**config.mk**
```make
export PLATFORM = ihp-sg13g2
export DESIGN_NAME = sram_ctrl
export DESIGN_NICKNAME = d
export VERILOG_FILES = /design/src/rtl/sram_ctrl.sv
export SDC_FILE = /design/constraint.sdc
export NUM_CORES = 1
export LEC_CHECK = 0
export ABC_AREA = 1
export BUFFER_PORTS_ARGS = -buffer_cell sg13g2_buf_1
export CAP_MARGIN = 10
export CORE_MARGIN = 25
export CORE_UTILIZATION = 46
export CTS_BUF_LIST = sg13g2_buf_4
export CTS_CLUSTER_SIZE = 4
export DETAILED_ROUTE_END_ITERATION = 10
export PLACE_DENSITY = 0.89
export SETUP_SLACK_MARGIN = 0.2
export SLEW_MARGIN = 20
export SYNTH_ARGS = -nofsm -noshare
export SYNTH_HDL_FRONTEND = slang
export SYNTH_SLANG_ARGS = --single-unit
```
**constraint.sdc**
```tcl
create_clock -name i_clk -period 0.8 [get_ports i_clk]
set_input_delay 0.04 -clock i_clk [delete_from_list [all_inputs] [get_ports i_clk]]
set_output_delay 0.04 -clock i_clk [all_outputs]
set_load 0.005 [all_outputs]
```
**src/rtl/sram_ctrl.sv**
```systemverilog
// sram_ctrl - single-port controller for an external asynchronous SRAM.
//
// Takes one read or write request at a time over a ready/valid style
// handshake and sequences CE_n/OE_n/WE_n, address and data pins through
// IDLE -> SETUP -> STROBE (WAIT_CYCLES) -> HOLD -> IDLE. The bidirectional
// DQ bus is split into o_sram_dq / o_sram_dq_oe / i_sram_dq for the pad
// wrapper. Every output comes straight from a flop.
//
// Ports:
//   i_clk, i_rst_n      clock, synchronous active-low reset
//   i_req, i_we         request strobe, 1 = write (sampled at accept)
//   i_addr, i_wdata     word address, write data (sampled at accept)
//   o_ready             high only in IDLE
//   o_rvalid, o_rdata   one-cycle read-complete pulse, last read data
//   o_sram_addr         SRAM address pins
//   o_sram_dq(_oe)      data toward SRAM and its pad drive enable
//   i_sram_dq           data from SRAM pads
//   o_sram_ce_n/oe_n/we_n  active-low SRAM strobes
//   o_led               heartbeat LED
//
// Compile-time option: define SRAM_CTRL_HEARTBEAT_EN to build a CBITS-bit
// free-running counter whose MSB drives o_led; otherwise o_led is tied low.

module sram_ctrl #(
  parameter int AW          = 20,
  parameter int DW          = 8,
  parameter int WAIT_CYCLES = 2,
  parameter int CBITS       = 25
) (
  input  logic          i_clk,
  input  logic          i_rst_n,
  input  logic          i_req,
  input  logic          i_we,
  input  logic [AW-1:0] i_addr,
  input  logic [DW-1:0] i_wdata,
  output logic          o_ready,
  output logic          o_rvalid,
  output logic [DW-1:0] o_rdata,
  output logic [AW-1:0] o_sram_addr,
  output logic [DW-1:0] o_sram_dq,
  output logic          o_sram_dq_oe,
  input  logic [DW-1:0] i_sram_dq,
  output logic          o_sram_ce_n,
  output logic          o_sram_oe_n,
  output logic          o_sram_we_n,
  output logic          o_led
);

  typedef enum logic [1:0] {
    S_IDLE   = 2'd0,
    S_SETUP  = 2'd1,
    S_STROBE = 2'd2,
    S_HOLD   = 2'd3
  } state_e;

  // Strobe counter reload: counts WAIT_CYCLES-1 down to 0 across STROBE.
  localparam logic [3:0] CNT_LOAD = 4'(WAIT_CYCLES - 1);

  state_e        state_q, state_d;
  logic [3:0]    cnt_q, cnt_d;
  logic          we_q, we_d;
  logic [AW-1:0] addr_q, addr_d;
  logic [DW-1:0] wdata_q, wdata_d;
  logic [DW-1:0] rdata_q, rdata_d;
  logic          ready_q, ready_d;
  logic          rvalid_q, rvalid_d;
  logic          dq_oe_q, dq_oe_d;
  logic          ce_n_q, ce_n_d;
  logic          oe_n_q, oe_n_d;
  logic          we_n_q, we_n_d;

  // Next-state and next-output decode.
  always_comb begin
    state_d = state_q;
    cnt_d   = cnt_q;
    we_d    = we_q;
    addr_d  = addr_q;
    wdata_d = wdata_q;
    rdata_d = rdata_q;

    case (state_q)
      S_IDLE: begin
        if (i_req && ready_q) begin
          state_d = S_SETUP;
          we_d    = i_we;
          addr_d  = i_addr;
          wdata_d = i_wdata;
        end else begin
          state_d = S_IDLE;
        end
      end
      S_SETUP: begin
        state_d = S_STROBE;
        cnt_d   = CNT_LOAD;
      end
      S_STROBE: begin
        if (cnt_q == 4'd0) begin
          state_d = S_HOLD;
          // Last STROBE edge: OE_n has been low for WAIT_CYCLES cycles.
          if (!we_q) begin
            rdata_d = i_sram_dq;
          end else begin
            rdata_d = rdata_q;
          end
        end else begin
          cnt_d = cnt_q - 4'd1;
        end
      end
      S_HOLD: begin
        state_d = S_IDLE;
      end
      default: begin
        state_d = S_IDLE;
      end
    endcase

    // Outputs are decoded from the upcoming state so they are registered
    // alongside it; address/data only change on accept, never mid-strobe.
    ready_d  = (state_d == S_IDLE);
    ce_n_d   = (state_d == S_IDLE);
    oe_n_d   = !((state_d == S_STROBE) && !we_d);
    we_n_d   = !((state_d == S_STROBE) && we_d);
    dq_oe_d  = (state_d != S_IDLE) && we_d;
    rvalid_d = (state_d == S_HOLD) && !we_d;
  end

  // State, transaction latches and output registers.
  always_ff @(posedge i_clk) begin
    if (!i_rst_n) begin
      state_q  <= S_IDLE;
      cnt_q    <= 4'd0;
      we_q     <= 1'b0;
      addr_q   <= '0;
      wdata_q  <= '0;
      rdata_q  <= '0;
      ready_q  <= 1'b1;
      rvalid_q <= 1'b0;
      dq_oe_q  <= 1'b0;
      ce_n_q   <= 1'b1;
      oe_n_q   <= 1'b1;
      we_n_q   <= 1'b1;
    end else begin
      state_q  <= state_d;
      cnt_q    <= cnt_d;
      we_q     <= we_d;
      addr_q   <= addr_d;
      wdata_q  <= wdata_d;
      rdata_q  <= rdata_d;
      ready_q  <= ready_d;
      rvalid_q <= rvalid_d;
      dq_oe_q  <= dq_oe_d;
      ce_n_q   <= ce_n_d;
      oe_n_q   <= oe_n_d;
      we_n_q   <= we_n_d;
    end
  end

  assign o_ready      = ready_q;
  assign o_rvalid     = rvalid_q;
  assign o_rdata      = rdata_q;
  assign o_sram_addr  = addr_q;
  assign o_sram_dq    = wdata_q;
  assign o_sram_dq_oe = dq_oe_q;
  assign o_sram_ce_n  = ce_n_q;
  assign o_sram_oe_n  = oe_n_q;
  assign o_sram_we_n  = we_n_q;

`ifdef SRAM_CTRL_HEARTBEAT_EN
  logic [CBITS-1:0] hb_q;

  // Free-running heartbeat counter; MSB toggles every 2^(CBITS-1) cycles.
  always_ff @(posedge i_clk) begin
    if (!i_rst_n) begin
      hb_q <= '0;
    end else begin
      hb_q <= hb_q + {{(CBITS-1){1'b0}}, 1'b1};
    end
  end

  assign o_led = hb_q[CBITS-1];
`else
  // No counter in this build; the tie keeps CBITS referenced so both
  // builds share one parameter list.
  logic [CBITS-1:0] hb_tie_s;
  assign hb_tie_s = '0;
  assign o_led    = |hb_tie_s;
`endif

endmodule

```
==> results.md, run 1 <==
* Starting density of the core at 0.490
* Largest net degree at the start of global routing at 9
* Area contributors post-synth: dfrbpq_1, a21oi_1, o21ai_1
* Crit path max-delay family: simple AND/OR/NAND/NOR gates
* Pre-antenna DRT Iters at 4
* Post-synthesis mux area share at 0
* Total track usage at 0.0617
* Syn Area/Cell at 16.4 sq um
* Yosys warns at 1
* Critical Path RT at 0.91 ns
* Deepest clock path buffer count at 2
* Final setup violation count at 39
* Xor and xnor fraction of the mapped netlist area at 0.00374
* Nets at 452
* Synth-to-layout area growth at 45.4%
* Clock Sinks at 48
* Crit path kind: reg2reg
* Setup crit end kind: flop
* Synth cell types at 21
* Cells on Worst Hold Path at 3
* Worst skew pair latency at 0.23 ns
* Crit path largest cell delay at 0.20 ns
* Final Cycle Share at 1.13
* Worst hold start: i_wdata[7]
* Clock skew at 0.00553 ns
* Cell count after placement at 385
* # IOs at 83
* Leading area contributor after synthesis: dfrbpq_1
* Root Driver: buf_4
* Dpl ws at -0.0895 ns
* Dpl cell area at 0.00506 sq mm
* Top cells by instance count after synthesis: dfrbpq_1, inv_1, a21oi_1, o21ai_1, nand2_1
* Top-area cell type share of the netlist area at 0.605
* Slew HR at 0.937
* Post-route setup TNS at -1.48 ns
* Die ar. at 0.0201 sq mm
* First-pass GRT wire length at 13.5 mm
* DRT iter0 DRCs at 134
* Yosys reg bits at 48
* Final Hold Fails at 0
* Arr. time, crit path at 1.01 ns
* Reg2reg path depth at 9
* Share of layout cells above drive strength 1 at 0.228
* DRT Wirelength at 9.15 mm
* Slew Viols, Final at 0
* Dpl hpwl at 7.03 mm
* RSZ-0062 raised after global routing: yes
* Vias per cell at 4.74
* Die H at 142 um
* Grt total ovfl at 0
* Post-route cell area at 0.00565 sq mm
* Initial antenna violation count at 0
* TritonCTS buffer count at 9
* Main flop type after synthesis: dfrbpq_1
* Port Buf Inserts at 81
* Crit path buffers/inverters at 3
* Hold WC Path Type: in2reg
* CP dominant cell by count: nand2_2
* Largest family of logic cells by synthesized area: compound AO/OA/AOI/OAI gates
* Worst VDD drop at 13.5 mV
* # DRC at 0
* WL per Instance at 21.9 um
* CP Depth at 9
* Die Wd at 142 um
* Metal3 Routed Length at 4.24 mm
* Clk slew on worst S/H paths at 0.05 ns
* Syn Inst Count at 237
* Crit-path max FO at 5
* Violated checks: setup timing
* Most common cell in the synthesized netlist: dfrbpq_1
* Routed Antenna Nets at 0
* Synth Cell Area at 0.00388 sq mm
* Pwr dens at 1100 mW/mm^2
* Finished Layout Cells at 417
* Sequential cell area fraction in the yosys report at 0.605
* Status: finished, violations left
* Worst slew pin tran at 0.157 ns
* Core box area at 0.00793 sq mm
* H-tree levels at 3
* Metal4 routed wirelength at 155 um
* Leakage at 180 nW
* Simple-Gate Fraction of Synth Area at 0.142
* Row count at 23
* Max-Cap Viols at 0
* Final GP Congestion at 0.568
* Metal2 WL at 4.75 mm
* Max Fclk at 1110 MHz
* Fillers at 359
* Final core occ at 0.712
* Post-layout min period at 0.901 ns
* Cell Chain, Critical Path: inv_4 > nand2_2 > nor2_2 > nand2_2 > inv_4 > nand2_2 > buf_8 > nand2b_1 > nor2b_2
* Max-fanout violation count at 0
* N_diodes at 0
* Vias in the first global route at 2065
* Tap Count at 0
* FF-to-FF Start: state_q[0]$_SDFF_PN0_
* Worst Setup Start Kind: flop
* Final setup margin at -0.101 ns
* CTS tree: done
* Compound-Gate Fraction of Synth Area at 0.147
* CP max stage cell: dfrbpq_2
* Via count at 1975
* Crit. Startpoint: state_q[0]$_SDFF_PN0_
-- metrics by stage --
stage / power [mW] / hold slack (ns)
floorplan: 4.63 / 0.178
global placement: 4.98 / 0.238
detailed placement: 5.04 / 0.243
CTS: 6.11 / 0.00174
global route: 6.51 / 0.0000798
finish: 6.21 / 0.0190
-- worst min-delay path: stages --
cell and delay [ns]:
buf_1 0.05, o21ai_1 0.09, a21oi_1 0.03
-- placed cells by master (no fill, tap or decap), types with 17 or more instances in the layout --
cell type and instances:
buf_2 25, tiehi 48, o21ai_1 28, a21oi_1 32, buf_4 17, inv_1 51, dfrbpq_1 29, buf_1 79
dfrbpq_2 19, nand2_1 17
-- what timing repair did --
| item | 4_1_cts | 5_1_grt |
|---|---|---|
| pin swaps | 0 | 1 |
| hold buffers | 10 | 2 |
| setup buffers | 2 | 2 |
| gates resized for setup | 18 | 41 |
| gates cloned | 0 | 0 |
| endpoints found under the hold margin | 10 | 2 |
| setup endpoints to repair | 50 | 72 |
-- cell type report --
class	instances	area [sq um]	share of cell area
flip-flops and latches	48	2390	0.422
repair buffers	131	1280	0.226
multi-input cells	126	1190	0.211
tie cells	49	356	0.0630
inverters	47	269	0.0475
clock buffers	9	131	0.0231
clock inverters	7	38.1	0.00675
-- final timing paths --
| path | endpoint | slack, ns |
|---|---|---|
| max | o_rdata[0]$_SDFFE_PN0P_ | -0.10 |
| min | o_sram_dq[7]$_SDFFE_PN0P_ | 0.02 |
| max reg2reg | o_rdata[0]$_SDFFE_PN0P_ | -0.10 |
| min reg2reg | o_sram_addr[16]$_SDFFE_PN0P_ | 0.29 |
-- logic make-up after synthesis --
kind of cell	count (synthesis)
AO/OA/AOI/OAI	63
XOR/XNOR	1
buffers and inverters	61
flip-flops	48
other	2
AND/OR/NAND/NOR	62
-- registers in the layout, indices dropped and copies added, names as in the netlist --
signal,flops
state_q,2
cnt_q,4
o_sram_we_n,1
o_sram_dq_oe,1
o_sram_dq,8
we_q,1
o_sram_ce_n,1
o_rdata,8
o_sram_addr,20
o_rvalid,1
o_sram_oe_n,1
-- layer usage --
metal   global-route usage  vias to the layer above  part of all wire
Metal5                   0                        -                 0
Metal4                   0                        0             0.017
Metal3               0.104                       34              0.46
Metal2               0.148                      858              0.52
Metal1                   -                     1083                 -
-- power by group --
group | switching [mW] | internal, mW
Combinational | 0.687 | 0.674
Clock | 0.534 | 0.441
Sequential | 0.118 | 3.76
Total | 1.34 | 4.87
(Power assumes the default switching activity.)
==> run 2: changes to the inputs <==
- CORE_UTILIZATION: 46 -> 50
- PLACE_DENSITY: 0.89 -> 0.92
- clock period: 0.8 -> 1 ns (I/O delays scaled with it)
==> results.md, run 2 (synthesis results as in run 1) <==
* Status: finished, violations left
* Violated checks: setup timing
* Dpl hpwl at 6.84 mm
* Reg2reg path depth at 9
* Worst VDD drop at 9.51 mV
* Post-layout min period at 1.09 ns
* Most common cell after layout, fill and taps aside: buf_1
* Worst slew pin tran at 0.252 ns
* Clk slew on worst S/H paths at 0.05 ns
* Final setup violation count at 13
* # DRC at 0
* Port Buf Inserts at 81
* Leakage at 138 nW
* Max Fclk at 921 MHz
* Final Cycle Share at 1.09
* Row count at 22
* # IOs at 83
* Slew HR at 0.899
* Reg2reg end: o_sram_we_n$_SDFF_PN1_
* Vias per cell at 5.96
* Arr. time, crit path at 1.20 ns
* Slew Viols, Final at 0
* Max-Cap Viols at 0
* Final setup margin at -0.0856 ns
* Die Wd at 138 um
* Largest net degree at the start of global routing at 9
* CTS tree: done
* Initial antenna violation count at 0
* Share of layout cells above drive strength 1 at 0.214
* Max reg flops at 20
* Metal4 routed wirelength at 1.37 mm
* Deepest clock path buffer count at 2
* Total track usage at 0.0746
* Starting density of the core at 0.535
* Clock skew at 0.0115 ns
* Hold WC Path Type: in2reg
* RSZ-0062 raised after global routing: yes
* Post-route cell area at 0.00601 sq mm
* Most frequent cells in the layout: buf_1, tiehi, inv_1
* H-tree levels at 3
* Pwr dens at 934 mW/mm^2
* DRT iter0 DRCs at 262
* Worst skew pair latency at 0.25 ns
* Nets at 452
* TritonCTS buffer count at 9
* Die ar. at 0.0191 sq mm
* WL per Instance at 32.2 um
* Final core occ at 0.827
* Post-route setup TNS at -0.637 ns
* Routed Antenna Nets at 0
* Crit-path max FO at 4
* Vias in the first global route at 2121
* Via count at 2478
* Total power at 5.61 mW
* Final Hold Fails at 0
* Crit. Startpoint: o_sram_ce_n$_SDFF_PN1_
* Setup crit end kind: flop
* Crit path kind: reg2reg
* Core box area at 0.00726 sq mm
* FF-to-FF Start: o_sram_ce_n$_SDFF_PN1_
* Metal3 Routed Length at 4.69 mm
* Root Driver: buf_4
* Register-to-register setup slack at -0.09 ns
* Critical Path RT at 1.11 ns
* Max-fanout violation count at 0
* Dpl cell area at 0.00490 sq mm
* Grt total ovfl at 0
* Dpl ws at 0.0267 ns
* Setup crit end: o_sram_we_n$_SDFF_PN1_
* N_diodes at 0
* Synth-to-layout area growth at 54.6%
* Worst Setup Start Kind: flop
* Tap Count at 0
* Metal2 WL at 7.35 mm
* Die H at 138 um
* Pre-antenna DRT Iters at 4
* Final GP Congestion at 0.543
* DRT Wirelength at 13.4 mm
* First-pass GRT wire length at 15.6 mm
* Clock Sinks at 48
-- run 2: cell count changes in the layout (fill, tap and decap cells not counted), sizes merged --
cell and change:
buf +11, dlygate4sd3 -11, inv -1
-- run 2: critical path, cell delays in order, from the launching register on --
cell and delay, ns:
dfrbpq_1 0.21, nand2_2 0.06, inv_2 0.06, nand2_2 0.09, nand2_2 0.05, nand2_2 0.10
buf_1 0.12, buf_8 0.08, nor2_2 0.08, nand2_1 0.10
-- run 2: per-stage QoR --
stage | instances | hold WS [ns]
CTS | 402 | 0.0107
global route | 416 | -0.00716
finish | 416 | 0.0126
floorplan | 284 | 0.188
detailed placement | 372 | 0.254
global placement | 372 | 0.250
-- run 2: power by group --
group / switching (mW) / internal, mW / total, mW
clock: 0.457 / 0.350 / 0.807
sequential: 0.119 / 2.99 / 3.11
combinational: 0.789 / 0.909 / 1.70
total: 1.37 / 4.24 / 5.61
-- run 2: cell type report --
class	instances	area, sq um
Multi-Input combinational cell	126	1250
Clock inverter	6	32.7
Clock buffer	9	131
Inverter	47	301
Sequential cell	48	2360
Tie cell	49	356
Fill cell	228	1260
Timing Repair Buffer	131	1580
-- run 2: routing by layer --
metal | track usage | up-vias | share of wire
Metal2 | 0.210 | 1231 | 0.55
Metal3 | 0.0896 | 160 | 0.35
Metal4 | 0.0150 | 4 | 0.10
Metal5 | 0 | - | 0.00022
Metal1 | - | 1083 | -
-- run 2: timing repair --
| item | CTS | global route |
|---|---|---|
| setup buffers | 15 | 13 |
| endpoints found under the hold margin | 0 | 1 |
| endpoints found under the setup margin | 40 | 46 |
| hold buffers | 0 | 1 |
| pin swaps | 16 | 24 |
| resized for setup | 48 | 54 |
-- run 2: worst min-delay path by stage --
stage | cells after the start | end | startpoint | slack [ns]
global route | 3 | o_sram_addr[12]$_SDFFE_PN0P_ | i_addr[12] | -0.007
global placement | 3 | o_sram_dq[7]$_SDFFE_PN0P_ | i_wdata[7] | 0.25
detailed placement | 3 | o_sram_addr[5]$_SDFFE_PN0P_ | i_addr[5] | 0.25
finish | 3 | o_sram_addr[12]$_SDFFE_PN0P_ | i_addr[12] | 0.01
CTS | 3 | o_sram_addr[5]$_SDFFE_PN0P_ | i_addr[5] | 0.01
floorplan | 2 | o_sram_dq[0]$_SDFFE_PN0P_ | i_wdata[0] | 0.19
==> run 3: changes to the inputs <==
- MAX_ROUTING_LAYER: unset -> Metal4
==> results.md, run 3 (synthesis results as in run 1) <==
* Post-route setup TNS at -0.575 ns
* Vias per cell at 5.77
* Worst hold slack at 0.0148 ns
* Cells on Worst Hold Path at 3
* Violated checks: setup timing
* Die Wd at 138 um
* Row count at 22
* Nets at 452
* Worst Setup Start Kind: flop
* FF-to-FF Start: o_sram_ce_n$_SDFF_PN1_
* Status: finished, violations left
* Max-fanout violation count at 0
* H-tree levels at 3
* First-pass GRT wire length at 15.6 mm
* Crit path max-delay family: buffers and inverters
* Crit-path max FO at 6
* Hold WC Path Type: in2reg
* WL per Instance at 31.8 um
* Arr. time, crit path at 1.21 ns
* Metal2 WL at 6.83 mm
* Footprint of the multi-input gates at 0.00125 sq mm
* Most frequent cells in the layout: buf_1, tiehi, inv_1
* Synth-to-layout area growth at 54.6%
* Max-Cap Viols at 0
* Reg2reg end: o_sram_dq[6]$_SDFFE_PN0P_
* Reg2reg path depth at 8
* Root Driver: buf_4
* Starting density of the core at 0.535
* Share of layout cells above drive strength 1 at 0.214
* Via count at 2401
* Crit path buffers/inverters at 4
* Clock Sinks at 48
* CTS tree: done
* Worst slew pin tran at 0.245 ns
* Pre-antenna DRT Iters at 4
* Grt total ovfl at 0
* DRT Wirelength at 13.2 mm
* DRT iter0 DRCs at 236
* Crit path kind: reg2reg
* Total track usage at 0.103
* Routed Antenna Nets at 0
* CP max stage cell: dfrbpq_1
* Post-layout min period at 1.08 ns
* Pwr dens at 931 mW/mm^2
* Port Buf Inserts at 81
* TritonCTS buffer count at 9
* Final GP Congestion at 0.675
* Initial antenna violation count at 0
* Final setup margin at -0.0814 ns
* Final Hold Fails at 0
* Total power at 5.59 mW
* Max reg flops at 20
* Die H at 138 um
* Crit path largest cell delay at 0.21 ns
* Die ar. at 0.0191 sq mm
* Final setup violation count at 12
* # DRC at 0
* Hold Crit Endpoint: o_sram_addr[12]$_SDFFE_PN0P_
* Vias in the first global route at 2139
* Register-to-register setup slack at -0.08 ns
* Final core occ at 0.827
* Critical Path RT at 1.12 ns
* Leakage at 138 nW
* Worst skew pair latency at 0.24 ns
* Slew Viols, Final at 0
* Fillers at 228
* Deepest clock path buffer count at 2
* RSZ-0062 raised after global routing: yes
* Setup crit end kind: flop
* N_diodes at 0
* Cell Chain, Critical Path: nand2_2 > inv_2 > nand2_2 > buf_8 > buf_16 > buf_8 > o21ai_1 > a21oi_2
* Worst VDD drop at 9.51 mV
* Metal4 routed wirelength at 1.80 mm
* Metal3 Routed Length at 4.62 mm
* Storage element area at 0.00236 sq mm
* Worst hold start: i_addr[12]
* Core box area at 0.00726 sq mm
* Largest net degree at the start of global routing at 9
* Tap Count at 0
* Clock skew at 0.0103 ns
* Final Cycle Share at 1.08
* Clk slew on worst S/H paths at 0.06 ns
* Slew HR at 0.902
* CP Depth at 8
* Max Fclk at 925 MHz
* Dpl hpwl at 6.84 mm
* # IOs at 83
* Most common cell after layout, fill and taps aside: buf_1
==> run 3: cell counts in the layout (fill, tap and decap cells not counted) <==
No cell type changed its count.
==> run 3: layout make-up <==
cell class,instances,share of cell area
repair buffers,131,0.263
clock inverters,6,0.00544
inverters,47,0.0501
clock buffers,9,0.0217
multi-input cells,126,0.207
tie cells,49,0.0592
flip-flops and latches,48,0.393
==> run 3: how the worst max path moves through the flow <==
stage / start / slack (ns) / to
2_1_floorplan: state_q[0]$_SDFF_PN0_ / 0.18 / o_rdata[0]$_SDFFE_PN0P_
3_3_place_gp: o_sram_ce_n$_SDFF_PN1_ / 0.08 / o_sram_addr[14]$_SDFFE_PN0P_
3_5_place_dp: o_sram_ce_n$_SDFF_PN1_ / 0.03 / o_sram_addr[14]$_SDFFE_PN0P_
4_1_cts: state_q[0]$_SDFF_PN0_ / 0.11 / o_rdata[0]$_SDFFE_PN0P_
5_1_grt: state_q[0]$_SDFF_PN0_ / -0.12 / o_sram_we_n$_SDFF_PN1_
6_report: o_sram_ce_n$_SDFF_PN1_ / -0.08 / o_sram_dq[6]$_SDFFE_PN0P_
==> run 3: metrics by stage <==
| step | setup WS (ns) | area, sq um | instances |
|---|---|---|---|
| detailed placement | 0.0267 | 4900 | 372 |
| global route | -0.115 | 6010 | 416 |
| CTS | 0.106 | 5520 | 402 |
| floorplan | 0.176 | 4230 | 284 |
| finish | -0.0814 | 6010 | 416 |
| global placement | 0.0818 | 4900 | 372 |
==> run 3: tightest hold or removal path: cells and delay by family <==
kind            cells  cell delay [ns]
compound gates      2             0.11
buf+inv             1             0.05
==> run 3: per-layer routing <==
metal   GRT usage  vias to the layer above  part of all wire
Metal3     0.0896                      171              0.35
Metal2      0.209                     1146              0.52
Metal1          -                     1084                 -
Metal5          -                        -                 0
Metal4     0.0150                        0              0.14
==> run 3: report_power, final <==
| part | internal (mW) | switching, mW | total [mW] |
|---|---|---|---|
| combinational | 0.909 | 0.774 | 1.68 |
| clock | 0.350 | 0.457 | 0.807 |
| sequential | 2.99 | 0.118 | 3.10 |
==> run 3: timing repair <==
| item | CTS | global route |
|---|---|---|
| pin swaps | 16 | 24 |
| resized for setup | 48 | 54 |
| endpoints found under the hold margin | 0 | 1 |
| endpoints found under the setup margin | 40 | 46 |
| setup buffers | 15 | 13 |
| gates cloned | 0 | 0 |
| hold buffers | 0 | 1 |
